===== src/rtl/hotel_checkout.sv =====
// Checkout engine: scans the occupancy table for a customer ID, bills rate x nights
// with a shift-add multiplier, pulses a room release, then holds a response.
module hotel_checkout #(
   parameter int ID_W      = 4,
   parameter int NUM_ROOMS = 7,
   parameter int DAYS_W    = 3,
   parameter int BILL_W    = 16
) (
   input  logic                      clk,
   input  logic                      rst,
   input  logic                      req_valid,
   output logic                      req_ready,
   input  logic [ID_W-1:0]           req_id,
   input  logic [DAYS_W-1:0]         req_days,
   input  logic [NUM_ROOMS*ID_W-1:0] room_ids,
   input  logic [NUM_ROOMS*2-1:0]    room_ac_wifi,
   output logic                      release_valid,
   output logic [2:0]                release_room,
   output logic                      rsp_valid,
   input  logic                      rsp_ready,
   output logic                      rsp_found,
   output logic [2:0]                rsp_room,
   output logic [BILL_W-1:0]         rsp_bill
);

   localparam int IDX_W  = 3;
   localparam int RATE_W = 10;
   localparam int K_W    = (DAYS_W > 1) ? $clog2(DAYS_W) : 1;

   typedef enum logic [2:0] {
      S_IDLE    = 3'd0,
      S_SCAN    = 3'd1,
      S_MULT    = 3'd2,
      S_RELEASE = 3'd3,
      S_RESP    = 3'd4
   } state_t;

   state_t              state_q, state_d;
   logic [ID_W-1:0]     id_q, id_d;
   logic [DAYS_W-1:0]   days_q, days_d;
   logic [IDX_W-1:0]    idx_q, idx_d;
   logic [K_W-1:0]      k_q, k_d;
   logic [RATE_W-1:0]   rate_q, rate_d;
   logic [2:0]          room_q, room_d;
   logic                found_q, found_d;
   logic [BILL_W-1:0]   acc_q, acc_d;

   logic                req_ready_q, req_ready_d;
   logic                release_valid_q, release_valid_d;
   logic [2:0]          release_room_q, release_room_d;
   logic                rsp_valid_q, rsp_valid_d;
   logic                rsp_found_q, rsp_found_d;
   logic [2:0]          rsp_room_q, rsp_room_d;
   logic [BILL_W-1:0]   rsp_bill_q, rsp_bill_d;

   logic [ID_W-1:0]     slot_id_s;
   logic [1:0]          slot_acw_s;

   // Nightly rate: room-class base plus 200 for AC and 100 for Wi-Fi.
   function automatic logic [RATE_W-1:0] rate_of(input logic [IDX_W-1:0] idx,
                                                 input logic [1:0] acw);
      logic [RATE_W-1:0] base;
      case (idx)
         3'd0, 3'd1:             base = 10'd700;
         3'd2, 3'd3, 3'd4, 3'd5: base = 10'd400;
         3'd6:                   base = 10'd500;
         default:                base = 10'd0;
      endcase
      return base + (acw[1] ? 10'd200 : 10'd0) + (acw[0] ? 10'd100 : 10'd0);
   endfunction

   // The table is sampled live: only the slot under the scan pointer matters this cycle.
   assign slot_id_s  = room_ids[idx_q*ID_W +: ID_W];
   assign slot_acw_s = room_ac_wifi[idx_q*2 +: 2];

   // Next-state, datapath and registered-output logic.
   always_comb begin
      state_d = state_q;
      id_d    = id_q;
      days_d  = days_q;
      idx_d   = idx_q;
      k_d     = k_q;
      rate_d  = rate_q;
      room_d  = room_q;
      found_d = found_q;
      acc_d   = acc_q;

      case (state_q)
         S_IDLE: begin
            if (req_valid && req_ready_q) begin
               id_d    = req_id;
               days_d  = req_days;
               idx_d   = '0;
               k_d     = '0;
               rate_d  = '0;
               room_d  = 3'd0;
               found_d = 1'b0;
               acc_d   = '0;
               state_d = S_SCAN;
            end else begin
               state_d = S_IDLE;
            end
         end
         S_SCAN: begin
            // ID 0 means vacant, so it can never match; answer after one cycle.
            if (id_q == '0) begin
               state_d = S_RESP;
            end else if (slot_id_s == id_q) begin
               found_d = 1'b1;
               room_d  = idx_q + 3'd1;
               rate_d  = rate_of(idx_q, slot_acw_s);
               k_d     = '0;
               state_d = S_MULT;
            end else if (idx_q == IDX_W'(NUM_ROOMS - 1)) begin
               state_d = S_RESP;
            end else begin
               idx_d = idx_q + 3'd1;
            end
         end
         S_MULT: begin
            if (days_q[k_q]) begin
               acc_d = acc_q + (BILL_W'(rate_q) << k_q);
            end else begin
               acc_d = acc_q;
            end
            if (k_q == K_W'(DAYS_W - 1)) begin
               state_d = S_RELEASE;
            end else begin
               k_d = k_q + 1'b1;
            end
         end
         S_RELEASE: begin
            state_d = S_RESP;
         end
         S_RESP: begin
            if (rsp_ready) begin
               state_d = S_IDLE;
            end else begin
               state_d = S_RESP;
            end
         end
         default: begin
            state_d = S_IDLE;
         end
      endcase

      // Outputs follow the state being entered so they line up with it.
      req_ready_d     = (state_d == S_IDLE);
      release_valid_d = (state_d == S_RELEASE);
      release_room_d  = (state_d == S_RELEASE) ? room_q : 3'd0;
      rsp_valid_d     = (state_d == S_RESP);
      rsp_found_d     = (state_d == S_RESP) ? found_q : 1'b0;
      rsp_room_d      = (state_d == S_RESP) ? room_q : 3'd0;
      rsp_bill_d      = (state_d == S_RESP) ? acc_q : '0;
   end

   // State, datapath and output registers.
   always_ff @(posedge clk or posedge rst) begin
      if (rst) begin
         state_q         <= S_IDLE;
         id_q            <= '0;
         days_q          <= '0;
         idx_q           <= '0;
         k_q             <= '0;
         rate_q          <= '0;
         room_q          <= 3'd0;
         found_q         <= 1'b0;
         acc_q           <= '0;
         req_ready_q     <= 1'b0;
         release_valid_q <= 1'b0;
         release_room_q  <= 3'd0;
         rsp_valid_q     <= 1'b0;
         rsp_found_q     <= 1'b0;
         rsp_room_q      <= 3'd0;
         rsp_bill_q      <= '0;
      end else begin
         state_q         <= state_d;
         id_q            <= id_d;
         days_q          <= days_d;
         idx_q           <= idx_d;
         k_q             <= k_d;
         rate_q          <= rate_d;
         room_q          <= room_d;
         found_q         <= found_d;
         acc_q           <= acc_d;
         req_ready_q     <= req_ready_d;
         release_valid_q <= release_valid_d;
         release_room_q  <= release_room_d;
         rsp_valid_q     <= rsp_valid_d;
         rsp_found_q     <= rsp_found_d;
         rsp_room_q      <= rsp_room_d;
         rsp_bill_q      <= rsp_bill_d;
      end
   end

   assign req_ready     = req_ready_q;
   assign release_valid = release_valid_q;
   assign release_room  = release_room_q;
   assign rsp_valid     = rsp_valid_q;
   assign rsp_found     = rsp_found_q;
   assign rsp_room      = rsp_room_q;
   assign rsp_bill      = rsp_bill_q;

endmodule

===== config.mk =====
export PLATFORM = ihp-sg13g2
export DESIGN_NAME = hotel_checkout
export DESIGN_NICKNAME = d
export VERILOG_FILES = /design/src/rtl/hotel_checkout.sv
export SDC_FILE = /design/constraint.sdc
export NUM_CORES = 1
export LEC_CHECK = 0
export BUFFER_PORTS_ARGS = -buffer_cell sg13g2_buf_2
export CAP_MARGIN = 40
export CORE_ASPECT_RATIO = 1.25
export CORE_MARGIN = 30
export CORE_UTILIZATION = 57
export DETAILED_ROUTE_END_ITERATION = 16
export HOLD_SLACK_MARGIN = 0.1
export PLACE_DENSITY = 0.94
export SLEW_MARGIN = 30
export SYNTH_ARGS = -nofsm -noshare
export SYNTH_HDL_FRONTEND = slang
export SYNTH_SLANG_ARGS = --single-unit

===== constraint.sdc =====
create_clock -name clk -period 2.5 [get_ports clk]
set_input_delay 0.625 -clock clk [delete_from_list [all_inputs] [get_ports clk]]
set_output_delay 0.625 -clock clk [all_outputs]
set_load 0.02 [all_outputs]

==> flow_summary.json, run 1 <==
{
  "outcome": "finished with violations",
  "violations": "max-fanout violations",
  "crit_slowest_cell": "dfrbpq_1",
  "required_ps": 2710,
  "final_nets": 617,
  "synth_comb_area_leader": "simple AND/OR/NAND/NOR gates",
  "syn_area_mm2": 0.007296,
  "netlist_instances": 464,
  "dp.cells": 545,
  "post-route-util_pct": 66.39,
  "tritoncts": "built",
  "start_util_pct": 58.02,
  "rsz0062_at_grt": "false",
  "dr.pass1.iters": 5,
  "place.gp.congestion": 0.6094,
  "end_kind": "flip-flop",
  "wl_per_cell_um": 27.11,
  "synth.mux.area_fraction_pct": 10.92,
  "die_h_um": 186.5,
  "worstSetupPathType": "flip-flop to flip-flop",
  "cts_hold_buffers": 0,
  "postCtsResizedCells": 0,
  "die_w_um": 161.2,
  "grt_pass1_wl_um": 23340,
  "fin_cells": 562,
  "cts_made_buffers": 17,
  "synthSimpleGateAreaFrac_pct": 23.90,
  "leakage_nw": 320.1,
  "power.density_mw_per_mm2": 430.6,
  "p_total_mw": 3.595,
  "cp_slowest_stage_delay_ps": 260,
  "wl_metal4_um": 1053,
  "drv_slew": 0,
  "grt_max_degree": 17,
  "drv_cap": 0,
  "num_rows": 33,
  "route.detailed.drc": 0,
  "dr_wl_metal3_um": 6019,
  "skew_ps": 8.542,
  "postCtsSetupRepairBufs": 0,
  "first_iter_violations": 288,
  "drv_fanout": 1,
  "clock_sinks": 64,
  "dpl.hpwl_um": 12350,
  "antenna_cells": 0,
  "worstSkewPairLatency_ps": 330,
  "htreeDepth": 4,
  "die_area_mm2": 0.03006,
  "synth_compound_area_share_pct": 13.00,
  "timing.hold.ws_ps": 284.3,
  "synth.yosys.seq_area_share_pct": 42.98,
  "use_metal2_pct": 19.33,
  "ys_warn_count": 1,
  "syn_avg_cell_area_um2": 15.72,
  "path_cells": "buf_1 > buf_1 > nor2b_1 > a22oi_1 > nor2b_1 > nor3_1 > nand3_1 > nor3_1 > nor3_2 > nor2_1 > o21ai_1 > mux2_1",
  "critPathMaxFanout": 8,
  "first_global_vias": 3439,
  "setup_violations": 0,
  "grt-ovfl-total": 0,
  "gr-usage-all-layers_pct": 6.946,
  "drt-metal2-wl_um": 8164,
  "relSlewSlack_pct": 84.91,
  "path_buf_inv": 2,
  "yosysUniqueCellTypes": 34,
  "ir_drop_mv": 6.627,
  "fin_setup_tns_ps": 0,
  "coreArea_mm2": 0.01257,
  "via_per_inst": 6.509,
  "finalWirelength_um": 15240,
  "post-route-period-util_pct": 88.30,
  "use_metal3_pct": 9.521,
  "crit_family": "simple AND/OR/NAND/NOR gates",
  "path_clk_slew_ps": 30,
  "port_buffers": 76,
  "final_hold_viol_count": 0,
  "ys_ff_latch": 64,
  "fmax_mhz": 453.0,
  "tap_cells": 0,
  "syn2layout_area_growth_pct": 14.42,
  "start_kind": "flip-flop",
  "ant_nets": 0,
  "boundaryPins": 79,
  "cts_root_buffer": "buf_4",
  "gr-usage-metal4_pct": 0.2301,
  "via_count": 3658,
  "worst_pin_slew_ps": 378.3,
  "drive_gt1_share_pct": 18.51,
  "hold_class": "flip-flop to flip-flop",
  "arrival_ps": 2420,
  "fin_crit_ps": 2207,
  "antenna_found_initial": 0,
  "busiest_layer": "Metal2",
  "clock_path_buffers": 2,
  "synth-xor-area-share_pct": 2.984
}
placed cells by master (no fill, tap or decap), types with 10 or more instances in the layout:
cell type  synthesis  final
buf_2              7     80
dfrbpq_1          64     64
o21ai_1           44     44
nand2_1           43     43
and2_1            35     35
buf_1             24     35
nor2_1            30     30
mux2_1            25     25
a21oi_1           24     24
inv_1             22     22
nand2b_1          17     17
nand3_1           16     16
buf_8              0     16
nor2b_1           14     14
nor3_1            14     14
xnor2_1           10     10
flip-flops by register name, summed over array words and instances (netlist names):
name and count:
found_q 1, rsp_found 1, id_q 4, days_q 3, acc_q 14, rsp_bill 14
k_q 2, idx_q 3, rate_q 8, rsp_room 3, release_valid 1, state_q 2
release_room 3, req_ready 1, room_q 3, rsp_valid 1
where the power goes:
part	internal, mW	total [mW]	switching (mW)
registers	1.65	1.77	0.120
logic	0.482	1.07	0.593
clock network	0.481	0.753	0.272
total	2.61	3.59	0.985
cell families (layout without fill, tap and decap cells):
logic type                count (synthesis)  in the layout
and+or+nand+nor                         199            199
AOI/OAI and AO/OA                        94             94
DFF                                      64             64
buffers and inverters                    57            154
muxes                                    34             34
xor gates and xnor gates                 15             15
other                                     1              2
worst paths after layout:
| check | from | to | slack (ps) | depth (start not counted) |
|---|---|---|---|---|
| hold reg to reg | found_q | rsp_found | 280 | 1 |
| min in group asynchronous | rst | acc_q[4] | 790 | 3 |
| hold / removal | found_q | rsp_found | 280 | 1 |
| setup / recovery | k_q[1] | acc_q[15] | 290 | 12 |
| max in group asynchronous | rst | rate_q[7] | 1380 | 4 |
| setup reg to reg | k_q[1] | acc_q[15] | 290 | 12 |
layer usage:
metal	share of wire (%)	vias to the layer above
Metal1	-	1849
Metal2	54	1632
Metal3	40	177
Metal4	6.9	0
Metal5	0	-
layout make-up:
class	instances	area [um2]
Tie cell	2	14.52
Timing Repair Buffer	115	979.8
Clock buffer	17	391.9
Sequential cell	64	3135
Multi-Input combinational cell	342	3707
Fill cell	604	4226
Inverter	22	119.8
synth_stat cells (all sizes together):
cell type,number,share of area (%)
dfrbpq,64,43
o21ai,44,5.5
nand2,43,4.3
and2,36,4.5
buf,35,4.5
nor2,31,3.1
a21oi,27,3.6
mux2,25,6.2
inv,22,1.6
nand2b,17,2.1
nand3,16,2.0
nor3,15,2.0
nor2b,14,1.7
xnor2,10,2.0
a22oi,9,1.3
mux4,9,4.7
a21o,7,1.2
a221oi,7,1.4
nand4,7,1.0
or2,6,0.75
nand3b,5,0.87
xor2,5,0.99
and3,4,0.70
or3,3,0.52
nor4,2,0.30
tielo,1,0.099
per-stage QoR:
step                      setup WS, ps  area (um2)
after global placement           456.7        7956
final                            292.5        8348
after global routing             116.9        8348
after CTS                        297.3        8348
after floorplan                  546.2        7303
after detailed placement         342.1        7956
Note: power is estimated with default switching activity, not from simulation.
==> inputs of run 2 (changes only) <==
==> constraint.sdc (replaced) <==
create_clock -name clk -period 2.5 [get_ports clk]
set_input_delay 0.375 -clock clk [delete_from_list [all_inputs] [get_ports clk]]
set_output_delay 0.375 -clock clk [all_outputs]
set_load 0.02 [all_outputs]
==> flow_summary.json, run 2 (synthesis results as in run 1) <==
{
  "postCtsSetupRepairBufs": 0,
  "grt_pass1_wl_um": 23220,
  "cp.depth": 11,
  "final_hold_viol_count": 0,
  "end_kind": "flip-flop",
  "drt-metal2-wl_um": 8001,
  "fin_ws_ps": 384.8,
  "route.detailed.drc": 0,
  "final_nets": 618,
  "die_w_um": 161.2,
  "min_path_cells": 2,
  "first_iter_violations": 219,
  "finalWirelength_um": 14950,
  "wl_metal4_um": 935,
  "relSlewSlack_pct": 83.18,
  "nFillCells": 604,
  "dr.pass1.iters": 4,
  "crit_family": "buffers and inverters",
  "p_total_mw": 3.590,
  "start_util_pct": 58.02,
  "htreeDepth": 4,
  "post-route-util_pct": 66.46,
  "path_cells": "buf_1 > mux4_1 > nor2_1 > a21oi_1 > xnor2_1 > nand4_1 > nand2b_1 > o21ai_1 > buf_1 > buf_1 > and2_1",
  "critPathMaxFanout": 8,
  "leakage_nw": 315.9,
  "boundaryPins": 79,
  "antenna_cells": 0,
  "first_global_vias": 3457,
  "drv_cap": 0,
  "drv_slew": 0,
  "violations": "max-fanout violations",
  "outcome": "finished with violations",
  "wl_per_cell_um": 26.56,
  "grt_max_degree": 17,
  "via_per_inst": 6.345,
  "final_common_cell": "buf_2",
  "clock_sinks": 64,
  "fmax_mhz": 472.8,
  "via_count": 3572,
  "cts_hold_buffers": 0,
  "r2r_cells": 11,
  "power.density_mw_per_mm2": 429.6,
  "drive_gt1_share_pct": 18.12,
  "clock_path_buffers": 2,
  "cts_made_buffers": 17,
  "ant_nets": 0,
  "dpl.hpwl_um": 12140,
  "start_kind": "flip-flop",
  "required_ps": 2710,
  "post-place-ws_ps": 374.7,
  "crit_top_cell": "buf_1",
  "postCtsResizedCells": 0,
  "place.gp.congestion": 0.5971,
  "rsz0062_at_grt": "false",
  "antenna_found_initial": 0,
  "final_cell_mix": "buf_2 (77), dfrbpq_1 (64), o21ai_1 (44), nand2_1 (43), buf_1 (38)",
  "cp_slowest_stage_delay_ps": 370,
  "post-route-period-util_pct": 84.61,
  "worstSkewPairLatency_ps": 330,
  "tritoncts": "built",
  "cts_root_buffer": "buf_4",
  "die_h_um": 186.5,
  "arrival_ps": 2320,
  "hold_class": "input pin to flip-flop",
  "highest_layer": "Metal4",
  "syn2layout_area_growth_pct": 14.55,
  "register_area_mm2": 0.003135,
  "tap_cells": 0,
  "dr_wl_metal3_um": 6017,
  "coreArea_mm2": 0.01257,
  "multi_input_area_mm2": 0.003707,
  "fin_cells": 563,
  "path_clk_slew_ps": 30,
  "dp.cells": 546,
  "port_buffers": 76,
  "crit_slowest_cell": "o21ai_1",
  "skew_ps": 5.710,
  "setup_violations": 0,
  "fin_setup_tns_ps": 0,
  "worstSetupPathType": "flip-flop to flip-flop",
  "num_rows": 33,
  "worst_pin_slew_ps": 421.9,
  "path_buf_inv": 3,
  "gr-usage-all-layers_pct": 6.837,
  "drv_fanout": 1,
  "grt-ovfl-total": 0,
  "die_area_mm2": 0.03006,
  "fin_crit_ps": 2115,
  "ir_drop_mv": 6.188
}
-- run 2: changes by cell type in the layout (fill, tap and decap cells not counted) --
| cell | change |
|---|---|
| buf_1 | +3 |
| buf_2 | -3 |
| buf_4 | +1 |
-- run 2: metal layers --
metal / track usage (%) / vias up
Metal5: 0 / -
Metal4: 0.3682 / 0
Metal3: 9.671 / 156
Metal2: 18.48 / 1568
Metal1: - / 1848
-- run 2: cell type report --
class	instances	area share [%]
multi-input cells	342	44.36
repair buffers	116	11.83
tie cells	2	0.1737
inverters	22	1.433
clock buffers	17	4.690
flip-flops and latches	64	37.52
-- run 2: worst paths after layout --
path	endpoint	slack, ps	startpoint
min	id_q[2]	240	req_id[2]
min reg2reg	rsp_found	280	found_q
max	rsp_bill[10]	380	idx_q[0]
max reg2reg	rsp_bill[10]	380	idx_q[0]
min in group asynchronous	rsp_bill[15]	350	rst
max in group asynchronous	rate_q[7]	1470	rst
-- run 2: through the flow --
step	hold WS (ps)	cell area [um2]
final	239.0	8357
after global routing	211.0	8357
after CTS	231.0	8357
after detailed placement	265.9	7965
after global placement	264.5	7965
after floorplan	254.5	7303
-- run 2: where the power goes --
group          internal (mW)  switching (mW)
clock network          0.481           0.268
logic                  0.481           0.595
registers               1.65           0.117
total                   2.61           0.980
==> inputs of run 3 (changes only) <==
--- a/config.mk
+++ b/config.mk
@@ -9,10 +9,10 @@
 export CAP_MARGIN = 40
 export CORE_ASPECT_RATIO = 1.25
 export CORE_MARGIN = 30
-export CORE_UTILIZATION = 57
+export CORE_UTILIZATION = 51
 export DETAILED_ROUTE_END_ITERATION = 16
 export HOLD_SLACK_MARGIN = 0.1
-export PLACE_DENSITY = 0.94
+export PLACE_DENSITY = 0.9
 export SLEW_MARGIN = 30
 export SYNTH_ARGS = -nofsm -noshare
 export SYNTH_HDL_FRONTEND = slang
==> constraint.sdc (replaced) <==
create_clock -name clk -period 1.8 [get_ports clk]
set_input_delay 0.27 -clock clk [delete_from_list [all_inputs] [get_ports clk]]
set_output_delay 0.27 -clock clk [all_outputs]
set_load 0.02 [all_outputs]
==> flow_summary.json, run 3 (synthesis results as in run 1) <==
{
  "end_kind": "flip-flop",
  "crit_family": "buffers and inverters",
  "clock_sinks": 64,
  "boundaryPins": 79,
  "htreeDepth": 4,
  "via_count": 3980,
  "die_h_um": 193.7,
  "skew_ps": 4.740,
  "violations": "max-fanout violations, negative setup slack",
  "clock_path_buffers": 2,
  "grt_pass1_wl_um": 24020,
  "coreArea_mm2": 0.01410,
  "fin_ws_ps": -171.8,
  "hold_class": "input pin to flip-flop",
  "relSlewSlack_pct": 84.23,
  "leakage_nw": 382.9,
  "critPathMaxFanout": 8,
  "dpl.hpwl_um": 12670,
  "power.density_mw_per_mm2": 584.9,
  "ant_nets": 0,
  "first_iter_violations": 262,
  "first_global_vias": 3537,
  "path_clk_slew_ps": 30,
  "p_total_mw": 5.304,
  "die_area_mm2": 0.03235,
  "syn2layout_area_growth_pct": 24.30,
  "tap_cells": 0,
  "required_ps": 2010,
  "post-route-period-util_pct": 109.5,
  "drv_cap": 0,
  "route.detailed.drc": 0,
  "crit_top_cell": "buf_1",
  "place.gp.congestion": 0.6154,
  "setup_violations": 9,
  "finalWirelength_um": 16750,
  "fin_crit_ps": 1972,
  "gr-usage-all-layers_pct": 6.540,
  "cp.depth": 19,
  "drv_slew": 0,
  "grt_max_degree": 17,
  "start_util_pct": 51.75,
  "outcome": "finished with violations",
  "dr.pass1.iters": 4,
  "r2r_cells": 19,
  "final_hold_viol_count": 0,
  "arrival_ps": 2190,
  "rsz0062_at_grt": "true",
  "fmax_mhz": 507.2,
  "antenna_cells": 0,
  "min_path_cells": 2,
  "num_rows": 35,
  "grt-ovfl-total": 0,
  "cts_made_buffers": 17,
  "drive_gt1_share_pct": 22.92,
  "fin_setup_tns_ps": -707.2,
  "port_buffers": 76,
  "start_kind": "flip-flop",
  "worstSkewPairLatency_ps": 330,
  "antenna_found_initial": 0,
  "cts_hold_buffers": 0,
  "worstSetupPathType": "flip-flop to flip-flop",
  "tritoncts": "built",
  "wl_per_cell_um": 26.85,
  "final_nets": 679,
  "drv_fanout": 1,
  "worst_pin_slew_ps": 395.4,
  "cp_slowest_stage_delay_ps": 250,
  "via_per_inst": 6.378,
  "crit_slowest_cell": "dfrbpq_2",
  "ir_drop_mv": 9.705,
  "final_common_cell": "buf_2",
  "path_buf_inv": 12,
  "path_cells": "buf_2 > nor2b_2 > o21ai_1 > buf_1 > buf_1 > buf_1 > buf_1 > buf_1 > buf_1 > buf_1 > buf_1 > buf_1 > buf_1 > buf_1 > a21oi_1 > xnor2_1 > nand2_1 > nand2_1 > a21o_1",
  "final_cell_mix": "buf_2 (86), buf_1 (80), dfrbpq_1 (59), o21ai_1 (44), nand2_1 (43)",
  "die_w_um": 167.0,
  "cts_root_buffer": "buf_4"
}
==> run 3: final cells by class <==
cell class,instances,area [um2]
Clock buffer,17,391.9
Fill cell,665,5030
Inverter,22,123.4
Multi-Input combinational cell,342,3783
Sequential cell,64,3144
Tie cell,2,14.52
Timing Repair Buffer,177,1611
==> run 3: final timing paths <==
check	from	to	slack (ps)
hold / removal	req_id[0]	id_q[0]	130
setup / recovery	k_q[0]	acc_q[4]	-170
min in group asynchronous	rst	rsp_bill[15]	370
hold reg to reg	found_q	rsp_found	280
setup reg to reg	k_q[0]	acc_q[4]	-170
max in group asynchronous	rst	acc_q[10]	1140
==> run 3: per-layer routing <==
metal   vias to the layer above  wire length, um  global-route usage [%]
Metal3                      205             6632                   9.121
Metal2                     1791             8762                   17.81
Metal5                        -               29                       0
Metal1                     1974                -                       -
Metal4                       10             1328                  0.4241
==> run 3: report_power, final <==
group	total [mW]	switching [mW]	internal, mW
Sequential	2.45	0.159	2.29
Clock	1.04	0.377	0.668
Combinational	1.81	0.944	0.863
==> run 3: what timing repair did <==
action,CTS,global route
pin swaps,6,14
setup buffers,6,36
endpoints found under the hold margin,0,0
gates resized for setup,9,24
endpoints found under the setup margin,26,43
==> run 3: stage by stage <==
stage | util, % | area (um2) | hold slack (ps) | setup slack [ps] | cells
after floorplan | - | 7303 | 254.5 | 79.86 | 465
after global placement | 58.31 | 8221 | 271.6 | 37.04 | 565
after detailed placement | 58.31 | 8221 | 272.5 | -103.1 | 565
after CTS | 61.62 | 8687 | 114.6 | -21.02 | 588
after global routing | 64.32 | 9068 | 106.7 | -282.5 | 624
final | 64.32 | 9068 | 134.0 | -171.8 | 624
